--- src/rtl/axis_measure_ctrl_pkg.sv ---
// Shared definitions for the on-chip AXI-Lite master that drives the
// measurement block's control/status register file.
package axis_measure_ctrl_pkg;

  localparam int unsigned REG_CONTROL    = 16;
  localparam int unsigned REG_ASSERTIONS = 20;
  localparam int unsigned REG_CYCLES     = 28;
  localparam int unsigned REG_LATENCY    = 36;
  localparam int unsigned REG_DATA_WIDTH = 44;
  localparam int unsigned REG_LAST_FRAME = 48;

  localparam logic [31:0] CTRL_STOP  = 32'd0;
  localparam logic [31:0] CTRL_START = 32'd1;
  localparam logic [31:0] CTRL_CLEAR = 32'd2;

  localparam logic [1:0]  AXI_OKAY   = 2'b00;
  localparam int unsigned SNAP_WORDS = 6;

  typedef enum logic [1:0] {
    OP_STOP     = 2'd0,
    OP_START    = 2'd1,
    OP_CLEAR    = 2'd2,
    OP_SNAPSHOT = 2'd3
  } cmd_op_e;

  typedef enum logic [2:0] {
    ST_IDLE,
    ST_WR,
    ST_WR_RESP,
    ST_RD_ADDR,
    ST_RD_DATA,
    ST_FINISH
  } state_e;

  function automatic logic [31:0] ctrl_code(input cmd_op_e op);
    logic [31:0] code;
    case (op)
      OP_START: code = CTRL_START;
      OP_CLEAR: code = CTRL_CLEAR;
      default:  code = CTRL_STOP;
    endcase
    return code;
  endfunction

endpackage

--- src/rtl/axis_measure_ctrl_master_timer.sv ---
// Per-state handshake timeout: counts while a handshake state is active,
// restarts on every state change. TIMEOUT_CYCLES = 0 disables expiry.
module axil_handshake_timer #(
  parameter int unsigned TIMEOUT_CYCLES = 1024
) (
  input  logic ap_clk,
  input  logic ap_rst,
  input  logic restart,
  input  logic active,
  output logic expired
);

  localparam int unsigned CW = (TIMEOUT_CYCLES < 2) ? 1 : $clog2(TIMEOUT_CYCLES + 1);

  logic [CW-1:0] count;

  always_ff @(posedge ap_clk) begin
    if (ap_rst || restart) begin
      count <= '0;
    end else if (active && !expired) begin
      count <= count + 1'b1;
    end
  end

  assign expired = (TIMEOUT_CYCLES != 0) && (count == CW'(TIMEOUT_CYCLES));

endmodule

--- src/rtl/axis_measure_ctrl_master.sv ---
// AXI4-Lite master issuing CONTROL writes and coherent 6-word counter
// snapshots to the measurement block's register file.
module axis_measure_ctrl_master
  import axis_measure_ctrl_pkg::*;
#(
  parameter int unsigned           ADDR_WIDTH     = 16,
  parameter int unsigned           DATA_WIDTH     = 32,
  parameter logic [ADDR_WIDTH-1:0] BASE_ADDR      = '0,
  parameter int unsigned           TIMEOUT_CYCLES = 1024
) (
  input  logic                    ap_clk,
  input  logic                    ap_rst,
  input  logic                    cmd_valid,
  output logic                    cmd_ready,
  input  logic [1:0]              cmd_op,
  output logic                    m_axi_control_awvalid,
  input  logic                    m_axi_control_awready,
  output logic [ADDR_WIDTH-1:0]   m_axi_control_awaddr,
  output logic                    m_axi_control_wvalid,
  input  logic                    m_axi_control_wready,
  output logic [DATA_WIDTH-1:0]   m_axi_control_wdata,
  output logic [DATA_WIDTH/8-1:0] m_axi_control_wstrb,
  input  logic                    m_axi_control_bvalid,
  output logic                    m_axi_control_bready,
  input  logic [1:0]              m_axi_control_bresp,
  output logic                    m_axi_control_arvalid,
  input  logic                    m_axi_control_arready,
  output logic [ADDR_WIDTH-1:0]   m_axi_control_araddr,
  input  logic                    m_axi_control_rvalid,
  output logic                    m_axi_control_rready,
  input  logic [DATA_WIDTH-1:0]   m_axi_control_rdata,
  input  logic [1:0]              m_axi_control_rresp,
  output logic [63:0]             snap_assertions,
  output logic [63:0]             snap_cycles,
  output logic [63:0]             snap_latency,
  output logic                    done,
  output logic [1:0]              err
);

  localparam logic [2:0] LAST_IDX = 3'(SNAP_WORDS - 1);

  state_e                state, next_state;
  cmd_op_e               op_q;
  logic [2:0]            idx;
  logic                  aw_done, w_done;
  logic [1:0]            err_q;
  logic [DATA_WIDTH-1:0] shadow [SNAP_WORDS-1];
  logic                  expired, timer_active;
  logic                  aw_hs, w_hs, b_hs, r_hs;

  axil_handshake_timer #(
    .TIMEOUT_CYCLES(TIMEOUT_CYCLES)
  ) u_timer (
    .ap_clk (ap_clk),
    .ap_rst (ap_rst),
    .restart(next_state != state),
    .active (timer_active),
    .expired(expired)
  );

  // AXI outputs depend only on registered state, never on inputs.
  always_comb begin
    next_state            = state;
    timer_active          = 1'b0;
    m_axi_control_awvalid = 1'b0;
    m_axi_control_awaddr  = '0;
    m_axi_control_wvalid  = 1'b0;
    m_axi_control_wdata   = '0;
    m_axi_control_wstrb   = '0;
    m_axi_control_bready  = 1'b0;
    m_axi_control_arvalid = 1'b0;
    m_axi_control_araddr  = '0;
    m_axi_control_rready  = 1'b0;
    unique case (state)
      ST_IDLE: begin
        if (cmd_valid) begin
          next_state = (cmd_op_e'(cmd_op) == OP_SNAPSHOT) ? ST_RD_ADDR : ST_WR;
        end
      end
      ST_WR: begin
        timer_active          = 1'b1;
        m_axi_control_awaddr  = BASE_ADDR + ADDR_WIDTH'(REG_CONTROL);
        m_axi_control_wdata   = DATA_WIDTH'(ctrl_code(op_q));
        m_axi_control_wstrb   = '1;
        m_axi_control_awvalid = !aw_done && !expired;
        m_axi_control_wvalid  = !w_done && !expired;
        m_axi_control_bready  = !expired;
        if (expired) begin
          next_state = ST_FINISH;
        end else if ((aw_done || (m_axi_control_awvalid && m_axi_control_awready)) &&
                     (w_done  || (m_axi_control_wvalid  && m_axi_control_wready))) begin
          next_state = ST_WR_RESP;
        end
      end
      ST_WR_RESP: begin
        timer_active         = 1'b1;
        m_axi_control_bready = !expired;
        if (expired || m_axi_control_bvalid) next_state = ST_FINISH;
      end
      ST_RD_ADDR: begin
        timer_active          = 1'b1;
        m_axi_control_arvalid = !expired;
        m_axi_control_araddr  = BASE_ADDR + ADDR_WIDTH'(REG_ASSERTIONS) + ADDR_WIDTH'({idx, 2'b00});
        if (expired) begin
          next_state = ST_FINISH;
        end else if (m_axi_control_arready) begin
          next_state = ST_RD_DATA;
        end
      end
      ST_RD_DATA: begin
        timer_active         = 1'b1;
        m_axi_control_rready = !expired;
        if (expired) begin
          next_state = ST_FINISH;
        end else if (m_axi_control_rvalid) begin
          next_state = (idx == LAST_IDX) ? ST_FINISH : ST_RD_ADDR;
        end
      end
      ST_FINISH: next_state = ST_IDLE;
      default:   next_state = ST_IDLE;
    endcase
  end

  assign aw_hs = m_axi_control_awvalid && m_axi_control_awready;
  assign w_hs  = m_axi_control_wvalid  && m_axi_control_wready;
  assign b_hs  = m_axi_control_bvalid  && m_axi_control_bready;
  assign r_hs  = m_axi_control_rvalid  && m_axi_control_rready;

  always_ff @(posedge ap_clk) begin
    if (ap_rst) begin
      state           <= ST_IDLE;
      op_q            <= OP_STOP;
      idx             <= '0;
      aw_done         <= 1'b0;
      w_done          <= 1'b0;
      err_q           <= '0;
      snap_assertions <= '0;
      snap_cycles     <= '0;
      snap_latency    <= '0;
      for (int unsigned i = 0; i < SNAP_WORDS - 1; i++) shadow[i] <= '0;
    end else begin
      state <= next_state;
      unique case (state)
        ST_IDLE: begin
          if (cmd_valid) begin
            op_q    <= cmd_op_e'(cmd_op);
            idx     <= '0;
            aw_done <= 1'b0;
            w_done  <= 1'b0;
            err_q   <= '0;
            for (int unsigned i = 0; i < SNAP_WORDS - 1; i++) shadow[i] <= '0;
          end
        end
        ST_WR: begin
          if (aw_hs) aw_done <= 1'b1;
          if (w_hs)  w_done  <= 1'b1;
        end
        ST_WR_RESP: begin
          if (b_hs && (m_axi_control_bresp != AXI_OKAY)) err_q[0] <= 1'b1;
        end
        ST_RD_DATA: begin
          if (r_hs) begin
            if (m_axi_control_rresp != AXI_OKAY) err_q[0] <= 1'b1;
            // Last word bypasses the shadow so all three outputs load together
            // on the edge into FINISH.
            if (idx == LAST_IDX) begin
              snap_assertions <= {shadow[1], shadow[0]};
              snap_cycles     <= {shadow[3], shadow[2]};
              snap_latency    <= {m_axi_control_rdata, shadow[4]};
            end else begin
              shadow[idx] <= m_axi_control_rdata;
              idx         <= idx + 3'd1;
            end
          end
        end
        default: ;
      endcase
      if (expired) err_q[1] <= 1'b1;
    end
  end

  assign cmd_ready = (state == ST_IDLE) && !ap_rst;
  assign done      = (state == ST_FINISH);
  assign err       = done ? err_q : '0;

endmodule

--- config.mk ---
export PLATFORM = asap7
export DESIGN_NAME = axis_measure_ctrl_master
export DESIGN_NICKNAME = d
export VERILOG_FILES = /design/src/rtl/axis_measure_ctrl_pkg.sv /design/src/rtl/axis_measure_ctrl_master_timer.sv /design/src/rtl/axis_measure_ctrl_master.sv
export SDC_FILE = /design/constraint.sdc
export NUM_CORES = 1
export LEC_CHECK = 0
export BUFFER_PORTS_ARGS = -buffer_cell BUFx2_ASAP7_75t_R
export CAP_MARGIN = 20
export CORE_ASPECT_RATIO = 0.75
export CORE_MARGIN = 1
export CORE_UTILIZATION = 40
export CORNER = TC
export CTS_BUF_LIST = BUFx8_ASAP7_75t_R
export CTS_CLUSTER_SIZE = 20
export DETAILED_ROUTE_END_ITERATION = 12
export GPL_TIMING_DRIVEN = 0
export PLACE_DENSITY = 0.65
export SLEW_MARGIN = 10
export SYNTH_ARGS = -nofsm -noshare
export SYNTH_HDL_FRONTEND = slang
export SYNTH_HIERARCHICAL = 1
export SYNTH_MINIMUM_KEEP_SIZE = 0
export SYNTH_SLANG_ARGS = --single-unit
--- constraint.sdc ---
# times in ps, capacitances in fF
create_clock -name ap_clk -period 453 [get_ports ap_clk]
set_input_delay 22.65 -clock ap_clk [delete_from_list [all_inputs] [get_ports ap_clk]]
set_output_delay 22.65 -clock ap_clk [all_outputs]
set_load 0.5 [all_outputs]
Yosys cells after proc, flatten, opt, wreduce, memory -nomap -nowiden
Memories as Yosys holds them, arrays and structs flattened. A register that Yosys moved wholly into a read port is not among the register bits.
Index checks and enable logic that the tools add are counted.
Word-level totals
  register bits after elaboration: 87
  RAM bits: 160
  input port bits: 46
  output and inout port bits: 269
  logic and storage cells: 132
  memories: 1
Memories
  shadow: depth 5, width 32, read ports 5, clocked after memory_dff 5, write ports 5, RTL line axis_measure_ctrl_master.sv:47  | logic [DATA_WIDTH-1:0] shadow [SNAP_WORDS-1];
Cells by class
  add/sub/neg operators: 3
  equality and inequality tests: 18
  muxes and demuxes: 58
  bitwise logic cells: 5
  reduce and logical (&&, ||, !) cells: 38
Operators with widths (number)
  2-to-1 mux 32 bit: 6
  2-to-1 mux 3 bit: 13
  OR reduction 32 bit: 1
  2-to-1 mux 1 bit: 26
  one-hot mux 3 bit (5 select lines): 1
  != test 2 bit, second input constant: 7
  logical AND 1 bit: 12
  nonzero test 2 bit: 6
  adder 11 x 1 -> 11 bit, second input constant: 1
  == test 11 bit, second input constant: 1
  == test 3 bit, second input constant: 3
  AND reduction 3 bit: 3
  2-to-1 mux 2 bit: 4
  adder 5 x 5 -> 6 bit, first input constant: 1
  == test 3 x 2 -> 1 bit, second input constant: 2
  2-to-1 mux 6 bit: 1
  one-hot mux 3 bit (2 select lines): 1
  2-to-1 mux 5 bit: 1
  bitwise OR 1 bit: 5
  AND reduction 5 bit: 1
  == test 2 bit, second input constant: 2
  zero test 1 bit: 4
  logical OR 1 bit: 4
  2-to-1 mux 4 bit: 1
  other kinds (13): 15

Depth between registers and ports, before layout
Gate-level depths: netlist (run 1).
  word-level depth: 11
  mapped depth: 12
  depth with buffers taken out: 9

By module
Netlist (run 1), hierarchy kept.
By module, submodules not included
  axis_measure_ctrl_master: instances 1, cells each 1576, area each 206.351 um^2, sequential area each 106.142 um^2
  axil_handshake_timer: instances 1, cells each 50, area each 7.217 um^2, sequential area each 3.208 um^2

Worst setup path after synthesis (run 1)
Ideal clock, no wire load.
  path type: register to register
  start point: reg u_timer.count[5]
  end point: reg u_timer.count[0]
  library setup time: 20.3 ps
  data arrival time: 404.3 ps
  required time: 432.7 ps
  path slack: 28.4 ps
  cell stages (with the launch flop): 13
  buffers on the path: 3
  period minus slack after synthesis: 424.6 ps
  path through: DFFHQNx1 -> AND4x1 -> AND5x1 -> BUFx2 -> INVx1 -> BUFx2 -> OR4x1 -> AND4x1 -> AO32x1 -> AO21x1 -> NOR2x1 -> BUFx2 -> OA211x2
On the way
  longest elaborated chain between the ends: 11
  elaborated cells between the ends (all ways): 19
  those cells by class: eq/ne (2); mux (6); reduce/logical (11)
RTL lines
  from (decl): RTL line axis_measure_ctrl_master_timer.sv:15  | logic [CW-1:0] count;
  from (signal assigned): RTL line axis_measure_ctrl_master_timer.sv:21  | count <= count + 1'b1;
  == test 11 bit (*): RTL line axis_measure_ctrl_master_timer.sv:25  | assign expired = (TIMEOUT_CYCLES != 0) && (count == CW'(TIMEOUT_CYCLES));
  named net expired: RTL line axis_measure_ctrl_master.sv:48  | logic expired, timer_active;
  zero test 1 bit: RTL line axis_measure_ctrl_master_timer.sv:20, axis_measure_ctrl_master.sv:85, axis_measure_ctrl_master.sv:86
  logical AND 1 bit, on equally long branches: RTL line axis_measure_ctrl_master.sv:85, axis_measure_ctrl_master.sv:86
  logical AND 1 bit, on equally long branches: RTL line axis_measure_ctrl_master.sv:90, axis_measure_ctrl_master.sv:91
  logical OR 1 bit, on equally long branches: RTL line axis_measure_ctrl_master.sv:90, axis_measure_ctrl_master.sv:91
  logical AND 1 bit: RTL line axis_measure_ctrl_master.sv:90  | end else if ((aw_done || (m_axi_control_awvalid && m_axi_control_awready)) &&
  2-to-1 mux 3 bit: RTL line axis_measure_ctrl_master.sv:90
  2-to-1 mux 3 bit: RTL line axis_measure_ctrl_master.sv:88  | if (expired) begin
  one-hot mux 3 bit (5 select lines): RTL line axis_measure_ctrl_master.sv:74  | unique case (state)
  != test 3 bit: RTL line axis_measure_ctrl_master.sv:56  | .restart(next_state != state),
  logical OR 1 bit: RTL line axis_measure_ctrl_master_timer.sv:18  | if (ap_rst || restart) begin
Mark *: on every way through the listed nets, which the timed path passes. The rest lies on a longest branch.
A chain may end at the register's enable or synchronous reset.

Worst setup path after layout (run 1)
  start point: reg u_timer.count[8]
  end point: reg u_timer.count[0]
Same word-level chain as after synthesis.

==> results list, run 1 <==
- Vias per std cell: around 7.3
* Slew at the pin with the worst max-slew slack: 80.2 ps
- Mean cell area of the mapped netlist: 0.131 um^2
* Achievable frequency: 2.30 GHz
* Worst-path maximum fanout: 10
- Portion of the post-synthesis area used by sequential elements: 0.512
- Ordered cell list for the critical path: AND4x1, AND5x1, BUFx3, INVx1, BUFx2, OR4x1, AND4x1, AO32x1, AO21x1, NOR2x1, BUFx3, OA211x2
* Most used cells in the layout excluding fill and tap cells: 500 x BUFx2_ASAP7_75t_R, 375 x DFFHQNx1_ASAP7_75t_R, 353 x INVx1_ASAP7_75t_R
* TritonCTS clock tree: built
* Post-synthesis cell area: 214 um^2
- Measured against its own limit, the worst slew margin works out to 0.750.
- Count of yosys warnings during synthesis: 97
- Fill cells in the final layout number 2726.
- The floorplan step set the die width to about 29 um.
- The first routing iteration left 412 violations.
* # rows: between 70 and 80
- During placement, the flow inserted port buffers numbering 257.
* Worst clock skew: 6.14 ps
* Crit end category: flop
* Worst flop-to-flop path endpoint: u_timer/count[0]
- Remaining antenna violation count: 0
- Crit path time final: between 400 and 500 ps
* Detailed-route via count: about 17000
* Library cell occupying the most area in the post-synthesis netlist: DFFHQNx1_ASAP7_75t_R
- The analysis attributes to cell leakage a power of roughly 260 nW.
* Clock net sink count: approximately 380
- Clock latency on the worst-skew pair: ~85 ps
* Clock Tree Buf Depth: 3
- Data arrival time of the critical path: 508 ps
- Die outline height: 22.0 um
* Drt wl/cell: between 2 and 3 um
* GRT Resource Usage Total: 0.108
- In this run the register-to-register setup slack is between 15 and 20 ps.
- The die covers ~630 um^2.
- Slowest stage delay, CP: between 60 and 70 ps
* Vias in the first global route: around 15000
* Hold Path Class: input port to flop
- Global placer's final weighted congestion: 0.559
- After synthesis, the cell types taking the most area are DFFHQNx1_ASAP7_75t_R 51%, OA211x2_ASAP7_75t_R 11%, AO32x1_ASAP7_75t_R 7.1%, INVx1_ASAP7_75t_R 7.0%, BUFx2_ASAP7_75t_R 5.3%.
- HPWL reported at the end of detailed placement: between 4000 and 5000 um
- Final Power: 1.89 mW
* Final slew viol count: 0
- Setup repair after global routing left no endpoint under its margin.
- I/O pins: 315
- VDD sags by at most roughly 2.7 mV.
* Pre-antenna DRT Iters: 4
- For this design the ratio of total power to cell area is between 7000 and 8000 mW/mm^2.
- The routed design has 5930 um of wire.
- After routing the design area is roughly 260 um^2.
- Layout overhead on the synthesized area: 20.7%
- The number of hold violations in the final report was 0.
* Post-layout nets: around 2100
- Buffers inserted during clock tree synthesis total between 40 and 50.
- Initial Utilization: 0.407
- Kind of critical path: flop to flop
- The most critical setup path has its startpoint at u_timer/count[8].
- Wire length of the first global-routing pass: between 8000 and 9000 um
- The critical path ends at u_timer/count[0].
- After detailed routing, the number of remaining DRC violations is 0.
- Register bit count reported by yosys: approximately 380
- Area share of the largest cell type after synthesis: 0.512
- Data on the critical path is required at its endpoint by between 500 and 600 ps.
* Largest net degree at the start of global routing: 13
- Root Buffer Master: BUFx8_ASAP7_75t_R
- For the worst flop-to-flop path, the logic depth is 12.
* Remaining global-route overflow: 0
- Setup violations remaining at the end of the flow were counted as 0.
* Post-DP Area: roughly 240 um^2
- Count of distinct cell types in the synthesized netlist: 35
- Core footprint: about 520 um^2
* Final Util: 0.491
* Clock transition at the registers of the reported paths: ~16 ps
- The library cell used most frequently in the layout, excluding fill and tap cells, is BUFx2_ASAP7_75t_R.
- Among all stages on the critical path, the largest delay is contributed by DFFHQNx1_ASAP7_75t_R.
* Number of antenna cells inserted: 0
- Synthesis produced a netlist whose cell count is approximately 1600.
- Deepest level of the CTS H-tree: 2
* Fin crit share: 0.962
- The worst setup path is launched from a flop.
- Of the cells placed in the final design, the portion with a size suffix greater than 1 is 0.399.
* Status: completed
- In this run the critical register-to-register path is launched from u_timer/count[8].
- # Max-Cap Violations: 0
## worst max-delay path, delay by kind of cell (launching register included)
family,cells,cell delay [ps]
AOI/OAI and AO/OA,3,88
buffers and inverters,4,113
and+or+nand+nor,5,155
DFF,1,64
## through the flow
stage | setup WS (ps) | hold WS [ps] | instances | TNS (ps)
floorplan | 28.4 | 29.6 | 1682 | 0
global placement | -3.73 | 57.9 | 2122 | -9.91
detailed placement | -5.77 | 58.1 | 2122 | -21.2
CTS | 2.92 | 1.24 | 2287 | 0
global route | 7.47 | 1.88 | 2292 | 0
finish | 17.3 | 4.65 | 2292 | 0
## cell type report
cell class | count | area [um^2] | share of cell area
multi-input cells | 716 | 74.2 | 0.288
repair buffers | 354 | 25.9 | 0.101
clock inverters | 19 | 1.04 | 0.00402
flip-flops and latches | 375 | 109 | 0.424
inverters | 344 | 15.1 | 0.0585
clock buffers | 54 | 9.45 | 0.0367
tie cells | 57 | 2.49 | 0.00967
plain buffers | 190 | 14.9 | 0.0580
well taps | 183 | 5.34 | 0.0207
## flip-flops by register name, summed over array words and instances, names as in the netlist
signal	flops
shadow	160
snap_assertions	64
snap_cycles	64
snap_latency	64
u_timer/count	11
idx	3
state	3
err_q	2
op_q	2
aw_done	1
w_done	1
## power breakdown
part / switching [mW] / internal [mW]
registers: 0.00372 / 0.990
logic: 0.0772 / 0.0563
clock network: 0.347 / 0.412
total: 0.428 / 1.46
## worst min-delay path by stage
stage                                  from               end  slack [ps]  cells after the start
finish                m_axi_control_arready          state[0]           5                      6
global route        m_axi_control_rdata[19]  snap_latency[51]           2                      4
CTS                   m_axi_control_arready          state[0]           1                      6
detailed placement                 err_q[0]          err_q[0]          58                      1
global placement                   err_q[0]          err_q[0]          58                      1
floorplan            m_axi_control_rdata[0]      shadow[2][0]          30                      1
## timing repair
action	CTS	global route
setup buffers	2	5
gates resized for setup	0	2
hold buffers	90	0
endpoints found under the setup margin	3	10
hold endpoints to repair	204	0
gates cloned	0	0
## Yosys cell counts (all sizes together)
cell type and n:
AND2 16, XNOR2 3, OA33 1, AOI21 3, TIELO 1, OR5 3, OAI21 5, AND5 4
BUF 190, OR2 3, AO32 130, OR3 9, AO221 3, OA21 7, INV 344, AND3 14
NAND3 1, NOR2 48, XOR2 4, AO21 117, AOI221 1, DFFHQN 375, OA211 197, AOI22 1
NAND2 128, OR4 7, AND4 11
## kinds of logic (layout without fill, tap and decap cells)
group | after synthesis | after routing | share of synthesized area
buffers and inverters | 534 | 961 | 0.140
AO/OA/AOI/OAI | 465 | 465 | 0.239
flip-flops | 375 | 375 | 0.512
AND/OR/NAND/NOR | 244 | 244 | 0.103
XOR/XNOR | 7 | 7 | 0.00532
other | 1 | 57 | 0.000205
## metal layers
layer  track usage  wire (um)  up-vias
M7               0          0        -
M6               0          0        0
M5          0.0229        214        0
M4          0.0385        815      292
M3           0.201       2590     1298
M2           0.270       2310     8902
M1               -          -     6237
Note: power is estimated with default switching activity, not from simulation.
==> run 2: changes to the inputs <==
--- a/config.mk
+++ b/config.mk
@@ -5,6 +5,7 @@
 export SDC_FILE = /design/constraint.sdc
 export NUM_CORES = 1
 export LEC_CHECK = 0
+export ABC_AREA = 1
 export BUFFER_PORTS_ARGS = -buffer_cell BUFx2_ASAP7_75t_R
 export CAP_MARGIN = 20
 export CORE_ASPECT_RATIO = 0.75
@@ -15,7 +16,7 @@
 export CTS_CLUSTER_SIZE = 20
 export DETAILED_ROUTE_END_ITERATION = 12
 export GPL_TIMING_DRIVEN = 0
-export PLACE_DENSITY = 0.65
+export PLACE_DENSITY = 0.64
 export SLEW_MARGIN = 10
 export SYNTH_ARGS = -nofsm -noshare
 export SYNTH_HDL_FRONTEND = slang
==> results list, run 2 <==
- Status: completed (unchanged).
* WP data required: 526 ps (was 525 ps)
- Ordered cell list for the critical path: NAND2x1, NOR2x1, NAND3x2, INVx1, BUFx2, INVx1, OA21x2, INVx1, OAI21x1, NAND2x1, NOR3x1, OAI21x1, NOR2x2, INVx2, AOI21x1 (was AND4x1, AND5x1, BUFx3, INVx1, BUFx2, OR4x1, AND4x1, AO32x1, AO21x1, NOR2x1, BUFx3, OA211x2)
- The clock transition at the register clock pins on the worst setup and hold paths after CTS is 16 ps (about the same).
* Net Switching: 0.495 mW (was 0.428 mW)
- The worst relative slew slack was 0.651 (was 0.750).
- The post-CTS setup buffer count is 0 (was 2).
- The switching power share of the total is 0.246 (was 0.227).
* Reg2reg start: u_timer/count[0] (was u_timer/count[8])
- The via count normalized by instance count came to 6.95 (was 7.30).
* Worst clock skew: 5.64 ps (was 6.14 ps)
* Clock Tree Buf Depth: 3 (unchanged)
- Number of instances in the synthesized netlist: 1762 (was 1626)
* # Max-Cap Violations: 0 (unchanged)
- The leakage component of the power was 284 nW (was 264 nW).
- The internal power summed over all cells was 1.52 mW (was 1.46 mW).
* Portion of the post-synthesis area used by sequential elements: 0.434 (was 0.512)
- Layout overhead on the synthesized area: 16.3% (was 20.7%)
- Clock latency on the worst-skew pair: 87 ps (was 85 ps)
- Achievable frequency: 2.32 GHz (was 2.30 GHz)
* Leading post-synthesis cells by cell area: DFFHQNx1_ASAP7_75t_R 43%, NAND3x1_ASAP7_75t_R 11%, AOI21x1_ASAP7_75t_R 8.5%, OAI21x1_ASAP7_75t_R 8.2%, OA21x2_ASAP7_75t_R 6.8% (was DFFHQNx1_ASAP7_75t_R 51%, OA211x2_ASAP7_75t_R 11%, AO32x1_ASAP7_75t_R 7.1%, INVx1_ASAP7_75t_R 7.0%, BUFx2_ASAP7_75t_R 5.3%)
- RSZ-0062 raised after global routing: no (unchanged).
- Area share of the largest cell type after synthesis: 0.434 (was 0.512)
- Worst flop-to-flop path endpoint: u_timer/count[8] (was u_timer/count[0])
- GRT Resource Usage Total: 0.103 (was 0.108)
- Initial Utilization: 0.403 (was 0.407)
- Count of yosys warnings during synthesis: 97 (unchanged)
- Most flops, register: shadow (unchanged)
* Number of cell instances on the worst register-to-register path: 15 (was 12)
- Post-layout nets: 2202 (was 2128)
- Hold Path Depth: 5 (was 6)
- Die outline height: 23.7 um (was 22.0 um)
- Register bit count reported by yosys: 375 (unchanged)
- Count of endpoints failing hold in the final timing report: 0 (unchanged)
- Remaining antenna violation count: 0 (unchanged)
- Post-synthesis cell area: 252 um^2 (was 214 um^2)
- The CTS tree is built (unchanged).
- Commonest cells post-synth: 375 x DFFHQNx1_ASAP7_75t_R, 267 x INVx1_ASAP7_75t_R, 184 x AOI21x1_ASAP7_75t_R, 177 x OAI21x1_ASAP7_75t_R, 168 x OA21x2_ASAP7_75t_R (was 375 x DFFHQNx1_ASAP7_75t_R, 342 x INVx1_ASAP7_75t_R, 197 x OA211x2_ASAP7_75t_R, 155 x BUFx2_ASAP7_75t_R, 130 x AO32x1_ASAP7_75t_R).
- Worst-path maximum fanout: 8 (was 10)
- Slew at the pin with the worst max-slew slack: 112 ps (was 80.2 ps)
- The endpoint of the most critical setup path was u_timer/count[8] (was u_timer/count[0]).
- Kind of critical path: flop to flop (unchanged)
* Area enclosed by the die boundary: 735 um^2 (was 631 um^2)
- Reg power frac: 0.494 (was 0.527)
* Cell seen most often among critical-path stages: INVx1_ASAP7_75t_R
* Global routing usage on M3: 0.191 (was 0.201)
- The ratio of total power to cell area is 6870 mW/mm^2 (was 7320 mW/mm^2).
* Most instantiated flip-flop cell in the synthesis netlist: DFFHQNx1_ASAP7_75t_R (unchanged)
- Root Buffer Master: BUFx8_ASAP7_75t_R (unchanged)
- # rows: 80 (was 73)
- Worst vdd ir: 2.71 mV (about the same)
- Final Util: 0.468 (was 0.491)
* Library cell occupying the most area in the post-synthesis netlist: DFFHQNx1_ASAP7_75t_R (unchanged)
- The final-report max-slew violation count was 0 (unchanged).
- Post-DP Area: 277 um^2 (was 240 um^2)
- Total clock buffers created by CTS: 45 (was 44)
* Crit path time final: 430 ps (was 436 ps)
- Wire length of the first global-routing pass: 9180 um (was 8520 um)
- The routing usage on M4 is 0.0380 (was 0.0385).
- The number of DRC violations after detailed routing came to 0 (unchanged).
* Hold slack final: 5.56 ps (was 4.65 ps)
- Die width: 31.0 um (was 28.7 um)
- The final estimated routing congestion in global placement was 0.562 (was 0.559).
- The part of the total power dissipated in combinational logic was 0.106 (was 0.071).
- Worst-case register-to-register setup slack: 23 ps (was 17 ps)
- Fraction of registers with async set/reset: 0 (unchanged)
* Slowest cell on the critical path: DFFHQNx1_ASAP7_75t_R (unchanged)
* Remaining global-route overflow: 0 (unchanged)
- The count of boundary I/O pins was 315 (unchanged).
- The fraction of layout cells with a size suffix above 1 came to 0.360 (was 0.399).
- The clock sink count is 375 (unchanged).
- Critical path startpoint category: flop (unchanged)
- Most used cells in the layout excluding fill and tap cells: 438 x BUFx2_ASAP7_75t_R, 375 x DFFHQNx1_ASAP7_75t_R, 281 x INVx1_ASAP7_75t_R (was 500 x BUFx2_ASAP7_75t_R, 375 x DFFHQNx1_ASAP7_75t_R, 353 x INVx1_ASAP7_75t_R).
- The flip-flop count of the largest register after layout is 160 (unchanged).
- The kind of end point of the critical path is a flop (unchanged).
- The total inserted antenna cells is 0 (unchanged).
* Most numerous cell in the Yosys netlist: DFFHQNx1_ASAP7_75t_R (unchanged)
* Global routing's busiest layer: M2 (unchanged)
- The part of the total power dissipated in the clock network is 0.401 (was 0.402).
- Count of distinct cell types in the synthesized netlist: 33 (was 35)
* HPWL reported at the end of detailed placement: 4680 um (was 4300 um)
- The detailed-route wire length per cell came to 2.65 um (was 2.59 um).
* Cell area after layout: 293 um^2 (was 258 um^2)
* Fin crit share: 0.950 (was 0.962)
- The critical path startpoint is u_timer/count[0] (was u_timer/count[8]).
- Number of buffers inserted by port buffering: 225 (was 257)
- The H-tree depth came to 2 (unchanged).
* Most common cell after layout, fill and taps aside: BUFx2_ASAP7_75t_R (unchanged)
- The largest stage delay on the critical path was 75 ps (was 64 ps).
- The type of the tightest min-delay check was input port to flop (unchanged).
- The initial DRC count was 330 (was 412).
- Mean cell area of the mapped netlist: 0.143 um^2 (was 0.131 um^2)
- Largest net degree at the start of global routing: 15 (was 13)
- The standard cell core area came to 625 um^2 (was 525 um^2).
- # placed instances: 2244 (was 2122)
- The wire length reported by the detailed router was 6340 um (was 5930 um).
- The via count is 16608 (was 16729).
- The via count of the first global-routing pass is 15265 (was 14633).
- Global Route M2 Usage: 0.253 (was 0.270)
- Pre-antenna DRT Iters: 4 (unchanged)
* Data arrival time of the critical path: 503 ps (was 508 ps)
- The final count of negative-setup-slack endpoints was 0 (unchanged).
- The post-layout instance count excluding filler cells was 2390 (was 2292).
[run 2: how the worst min path moves through the flow]
stage | slack (ps) | end | startpoint
2_1_floorplan | 32 | state[1] | cmd_op[1]
3_3_place_gp | 53 | op_q[1] | cmd_op[1]
3_5_place_dp | 53 | op_q[1] | cmd_op[1]
4_1_cts | 0.08 | shadow[4][29] | m_axi_control_rdata[29]
5_1_grt | 1 | shadow[4][29] | m_axi_control_rdata[29]
6_report | 6 | snap_latency[57] | m_axi_control_rdata[25]
[run 2: cell families after synthesis]
kind of cell              Yosys count  synth area share
AOI/OAI and AO/OA                 575             0.263
xor gates and xnor gates            4           0.00255
buffers and inverters             494             0.134
DFF                               375             0.434
other                               1          0.000174
and+or+nand+nor                   313             0.166
[run 2: final cells by class]
| cell class | instances | area, um^2 |
|---|---|---|
| fillers | 3022 | 332 |
| flip-flops and latches | 375 | 109 |
| multi-input cells | 892 | 109 |
| plain buffers | 224 | 21.9 |
| repair buffers | 291 | 21.2 |
| inverters | 270 | 11.9 |
| clock buffers | 59 | 10.3 |
| well taps | 201 | 5.86 |
| tie cells | 57 | 2.49 |
| clock inverters | 21 | 1.05 |
[run 2: metal layers]
layer / part of all wire / wire [um]
M2: 0.43 / 2710
M4: 0.096 / 608
M6: 0 / 0
M3: 0.44 / 2790
M7: 0 / 0
M5: 0.036 / 230
[run 2: power groups by stage]
| stage | sequential, mW | clock (mW) | combinational, mW |
|---|---|---|---|
| 4_1_cts | 0.993 | 0.812 | 0.213 |
| 5_1_grt | 0.992 | 0.847 | 0.223 |
| 6_report | 0.993 | 0.806 | 0.212 |
| 3_3_place_gp | 1.02 | 0 | 0.200 |
| 2_1_floorplan | 1.02 | 0 | 0.164 |
| 3_5_place_dp | 1.02 | 0 | 0.201 |
[run 2: through the flow]
stage	TNS (ps)	setup WS (ps)	power (mW)
floorplan	0	24.9	1.19
global placement	-90.2	-15.3	1.22
detailed placement	-99.2	-16.9	1.23
CTS	0	21.9	2.02
global route	0	0.0462	2.06
finish	0	22.8	2.01
[run 2: repair_timing]
action,CTS,global route
setup endpoints to repair,6,0
gates resized for setup,2,0
hold endpoints to repair,209,0
hold buffers,66,0
[run 2: worst max-delay path: cells and delay by family, from the launching register on]
kind / cells / cell delay, ps
flip-flops: 1 / 75
AND/OR/NAND/NOR: 6 / 131
buffers and inverters: 5 / 126
AO/OA/AOI/OAI: 4 / 80
==> run 3: changes to the inputs <==
--- a/config.mk
+++ b/config.mk
@@ -8,15 +8,15 @@
 export ABC_AREA = 1
 export BUFFER_PORTS_ARGS = -buffer_cell BUFx2_ASAP7_75t_R
 export CAP_MARGIN = 20
-export CORE_ASPECT_RATIO = 0.75
+export CORE_ASPECT_RATIO = 1.5
 export CORE_MARGIN = 1
-export CORE_UTILIZATION = 40
+export CORE_UTILIZATION = 59
 export CORNER = TC
 export CTS_BUF_LIST = BUFx8_ASAP7_75t_R
 export CTS_CLUSTER_SIZE = 20
 export DETAILED_ROUTE_END_ITERATION = 12
 export GPL_TIMING_DRIVEN = 0
-export PLACE_DENSITY = 0.64
+export PLACE_DENSITY = 0.87
 export SLEW_MARGIN = 10
 export SYNTH_ARGS = -nofsm -noshare
 export SYNTH_HDL_FRONTEND = slang
==> results list, run 3 (synthesis gave the netlist of run 2 again) <==
* Global placer's final weighted congestion: 0.589 (was 0.562)
- Vias in the first global route: 15790 (was 15265)
* Total clock buffers created by CTS: 41 (was 45)
* # Max-Cap Violations: 0 (unchanged)
* # rows: 93 (was 80)
- Slowest cell on the critical path: DFFHQNx1_ASAP7_75t_R (unchanged)
* Worst flop-to-flop path endpoint: u_timer/count[8] (unchanged)
- Wire length of the first global-routing pass: 8690 um (was 9180 um)
- Post-DP Area: 276 um^2 (was 277 um^2)
* TritonCTS clock tree: built (unchanged)
* Rel. slew slack: 0.634 (was 0.651)
* Most common cell after layout, fill and taps aside: BUFx2_ASAP7_75t_R (unchanged)
- Detailed-route via count: 16600 (was 16608)
- Final setup slack of the worst path: 28.0 ps (was 22.8 ps)
- Worst-case register-to-register setup slack: 28 ps (was 23 ps)
- Ordered cell list for the critical path: NAND2x1, NOR2x1, NAND3x2, INVx1, BUFx2, INVx2, OA21x2, INVx1, OAI21x1, NAND2x1, NOR3x1, OAI21x1, NOR2x2, INVx2, AOI21x1 (was NAND2x1, NOR2x1, NAND3x2, INVx1, BUFx2, INVx1, OA21x2, INVx1, OAI21x1, NAND2x1, NOR3x1, OAI21x1, NOR2x2, INVx2, AOI21x1).
- Deepest level of the CTS H-tree: 2 (unchanged)
* Clock net sink count: 375 (unchanged)
- Proportion of layout cells with a drive suffix above 1: 0.353 (was 0.360)
- The total die area is 515 um^2 (was 735 um^2).
- Worst-path maximum fanout: 8 (unchanged)
* Root Buffer Master: BUFx8_ASAP7_75t_R (unchanged)
- The register containing the most flip-flops in the final layout is shadow (unchanged).
- The buffering stage count on the worst path with inverters included is 5 (unchanged).
- Clock Tree Buf Depth: 3 (unchanged)
* HPWL reported at the end of detailed placement: 4350 um (was 4680 um)
- The wire length on M2 came to 2040 um (was 2710 um).
- Largest net degree at the start of global routing: 15 (unchanged)
* Most used cells in the layout excluding fill and tap cells: 423 x BUFx2_ASAP7_75t_R, 375 x DFFHQNx1_ASAP7_75t_R, 284 x INVx1_ASAP7_75t_R (was 438 x BUFx2_ASAP7_75t_R, 375 x DFFHQNx1_ASAP7_75t_R, 281 x INVx1_ASAP7_75t_R)
- Data arrival time of the critical path: 493 ps (was 503 ps)
- The timing-limited maximum frequency came to 2.35 GHz (was 2.32 GHz).
- The flip-flop count of the largest register after layout is 160 (unchanged).
- Static Leakage: 281 nW (was 284 nW)
- Vias per std cell: 7.05 (was 6.95)
- Initial detailed-routing violation count: 341 (was 330)
* Final slew viol count: 0 (unchanged)
- The detailed-route wire length per cell is 2.42 um (was 2.65 um).
* Remaining global-route overflow: 0 (unchanged)
- The finished layout cell area came to 290 um^2 (was 293 um^2).
- The area added between synthesis and finish was 15.1% (was 16.3%).
- Initial Utilization: 0.597 (was 0.403)
* Status: completed (unchanged)
- The launch point of the worst reg-to-reg path was u_timer/count[0] (unchanged).
* GRT Resource Usage Total: 0.134 (was 0.103)
- Core footprint: 422 um^2 (was 625 um^2)
* Number of antenna cells inserted: 0 (unchanged)
- Slowest stage delay, CP: 76 ps (was 75 ps)
* Crit end category: flop (unchanged)
- Setup Slack @ Placement: -20.5 ps (was -16.9 ps)
* DRC viols: 0 (unchanged)
- Slew at the pin with the worst max-slew slack: 117 ps (was 112 ps)
- The post-CTS setup buffer count came to 0 (unchanged).
- The type of the tightest min-delay check was input port to flop (unchanged).
* Cell class contributing the biggest share of worst-path delay: simple AND/OR/NAND/NOR gates (unchanged)
* Fin crit share: 0.938 (was 0.950)
- The height of the die was 27.3 um (was 23.7 um).
* Pre-antenna DRT Iters: 4 (unchanged)
- Setup TNS after final layout: 0 ps (unchanged)
* Number of setup violations in the final report: 0 (unchanged)
* Number of buffers inserted by port buffering: 225 (unchanged)
* Die width: 18.9 um (was 31.0 um)
* Number of cell instances on the worst register-to-register path: 15 (unchanged)
* WP data required: 521 ps (was 526 ps)
- The clock transition at the register clock pins on the worst setup and hold paths after CTS came to 16 ps (about the same).
- The start point of the worst hold path is m_axi_control_rdata[27] (was m_axi_control_rdata[25]).
- Remaining antenna violation count: 0 (unchanged)
- Post-layout nets: 2183 (was 2202)
- Hold EP: shadow[0][27] (was snap_latency[57])
- Crit path time final: 425 ps (was 430 ps)
- Critical path startpoint category: flop (unchanged)
- M4 wire length: 556 um (was 608 um)
- The worst IR drop on VDD came to 2.22 mV (was 2.71 mV).
- Power density over cell area: 6630 mW/mm^2 (was 6870 mW/mm^2)
- The count of boundary I/O pins is 315 (unchanged).
- Hold slack final: 3.67 ps (was 5.56 ps)
- The worst hold path depth was 4 (was 5).
* Routed wl M3: 2850 um (was 2790 um)
- Clock latency on the worst-skew pair: 84 ps (was 87 ps)
* Count of endpoints failing hold in the final timing report: 0 (unchanged)
- Final Power: 1.92 mW (was 2.01 mW)
* Final routed wirelength across all metal layers: 5710 um (was 6340 um)
- Kind of critical path: flop to flop (unchanged)
* Worst clock skew: 6.01 ps (was 5.64 ps)
- RSZ-0062 raised after global routing: no (unchanged).
run 3: changes by cell type in the layout (fill, tap and decap cells not counted):
cell and delta:
INVx6_ASAP7_75t_R +1, INVx2_ASAP7_75t_R +3, INVx1_ASAP7_75t_R +3, BUFx8_ASAP7_75t_R -10
BUFx2_ASAP7_75t_R -15, INVx3_ASAP7_75t_R -1
run 3: how the worst max path moves through the flow:
stage / startpoint / endpoint / slack [ps] / depth (start not counted)
6_report: u_timer/count[0] / u_timer/count[8] / 28 / 15
4_1_cts: u_timer/count[0] / u_timer/count[8] / 10 / 15
3_3_place_gp: u_timer/count[0] / u_timer/count[8] / -14 / 15
3_5_place_dp: u_timer/count[0] / u_timer/count[8] / -21 / 15
2_1_floorplan: u_timer/count[0] / u_timer/count[10] / 25 / 15
5_1_grt: u_timer/count[0] / u_timer/count[10] / 12 / 15
run 3: worst min-delay path: cells and delay by family:
family | cells | cell delay [ps]
buffers and inverters | 2 | 47
and+or+nand+nor | 1 | 22
AOI/OAI and AO/OA | 1 | 8
run 3: per-stage QoR:
stage | util | cells
2_1_floorplan | - | 1818
3_3_place_gp | 0.655 | 2229
3_5_place_dp | 0.655 | 2229
4_1_cts | 0.687 | 2355
5_1_grt | 0.688 | 2356
6_report | 0.688 | 2356
run 3: layout make-up:
class / instances / area [um^2]
well taps: 186 / 5.42
plain buffers: 224 / 21.9
tie cells: 57 / 2.49
inverters: 270 / 11.9
clock buffers: 49 / 8.57
repair buffers: 276 / 20.1
clock inverters: 27 / 1.39
fillers: 1993 / 132
multi-input cells: 892 / 109
flip-flops and latches: 375 / 109
run 3: power breakdown:
part           switching (mW)  total, mW  internal (mW)
combinational           0.133      0.209         0.0765
clock                   0.344      0.722          0.379
sequential            0.00314      0.992          0.989
total                   0.479       1.92           1.44
run 3: routing by layer:
layer  GRT usage  part of all wire
M2         0.287              0.36
M3         0.286              0.50
M4        0.0373             0.097
M5        0.0396             0.047
M6             0                 0
M7             0                 0
run 3: timing repair:
item,in CTS,in global routing
hold endpoints to repair,203,5
resized for setup,2,1
hold buffers,50,1
endpoints found under the setup margin,6,6
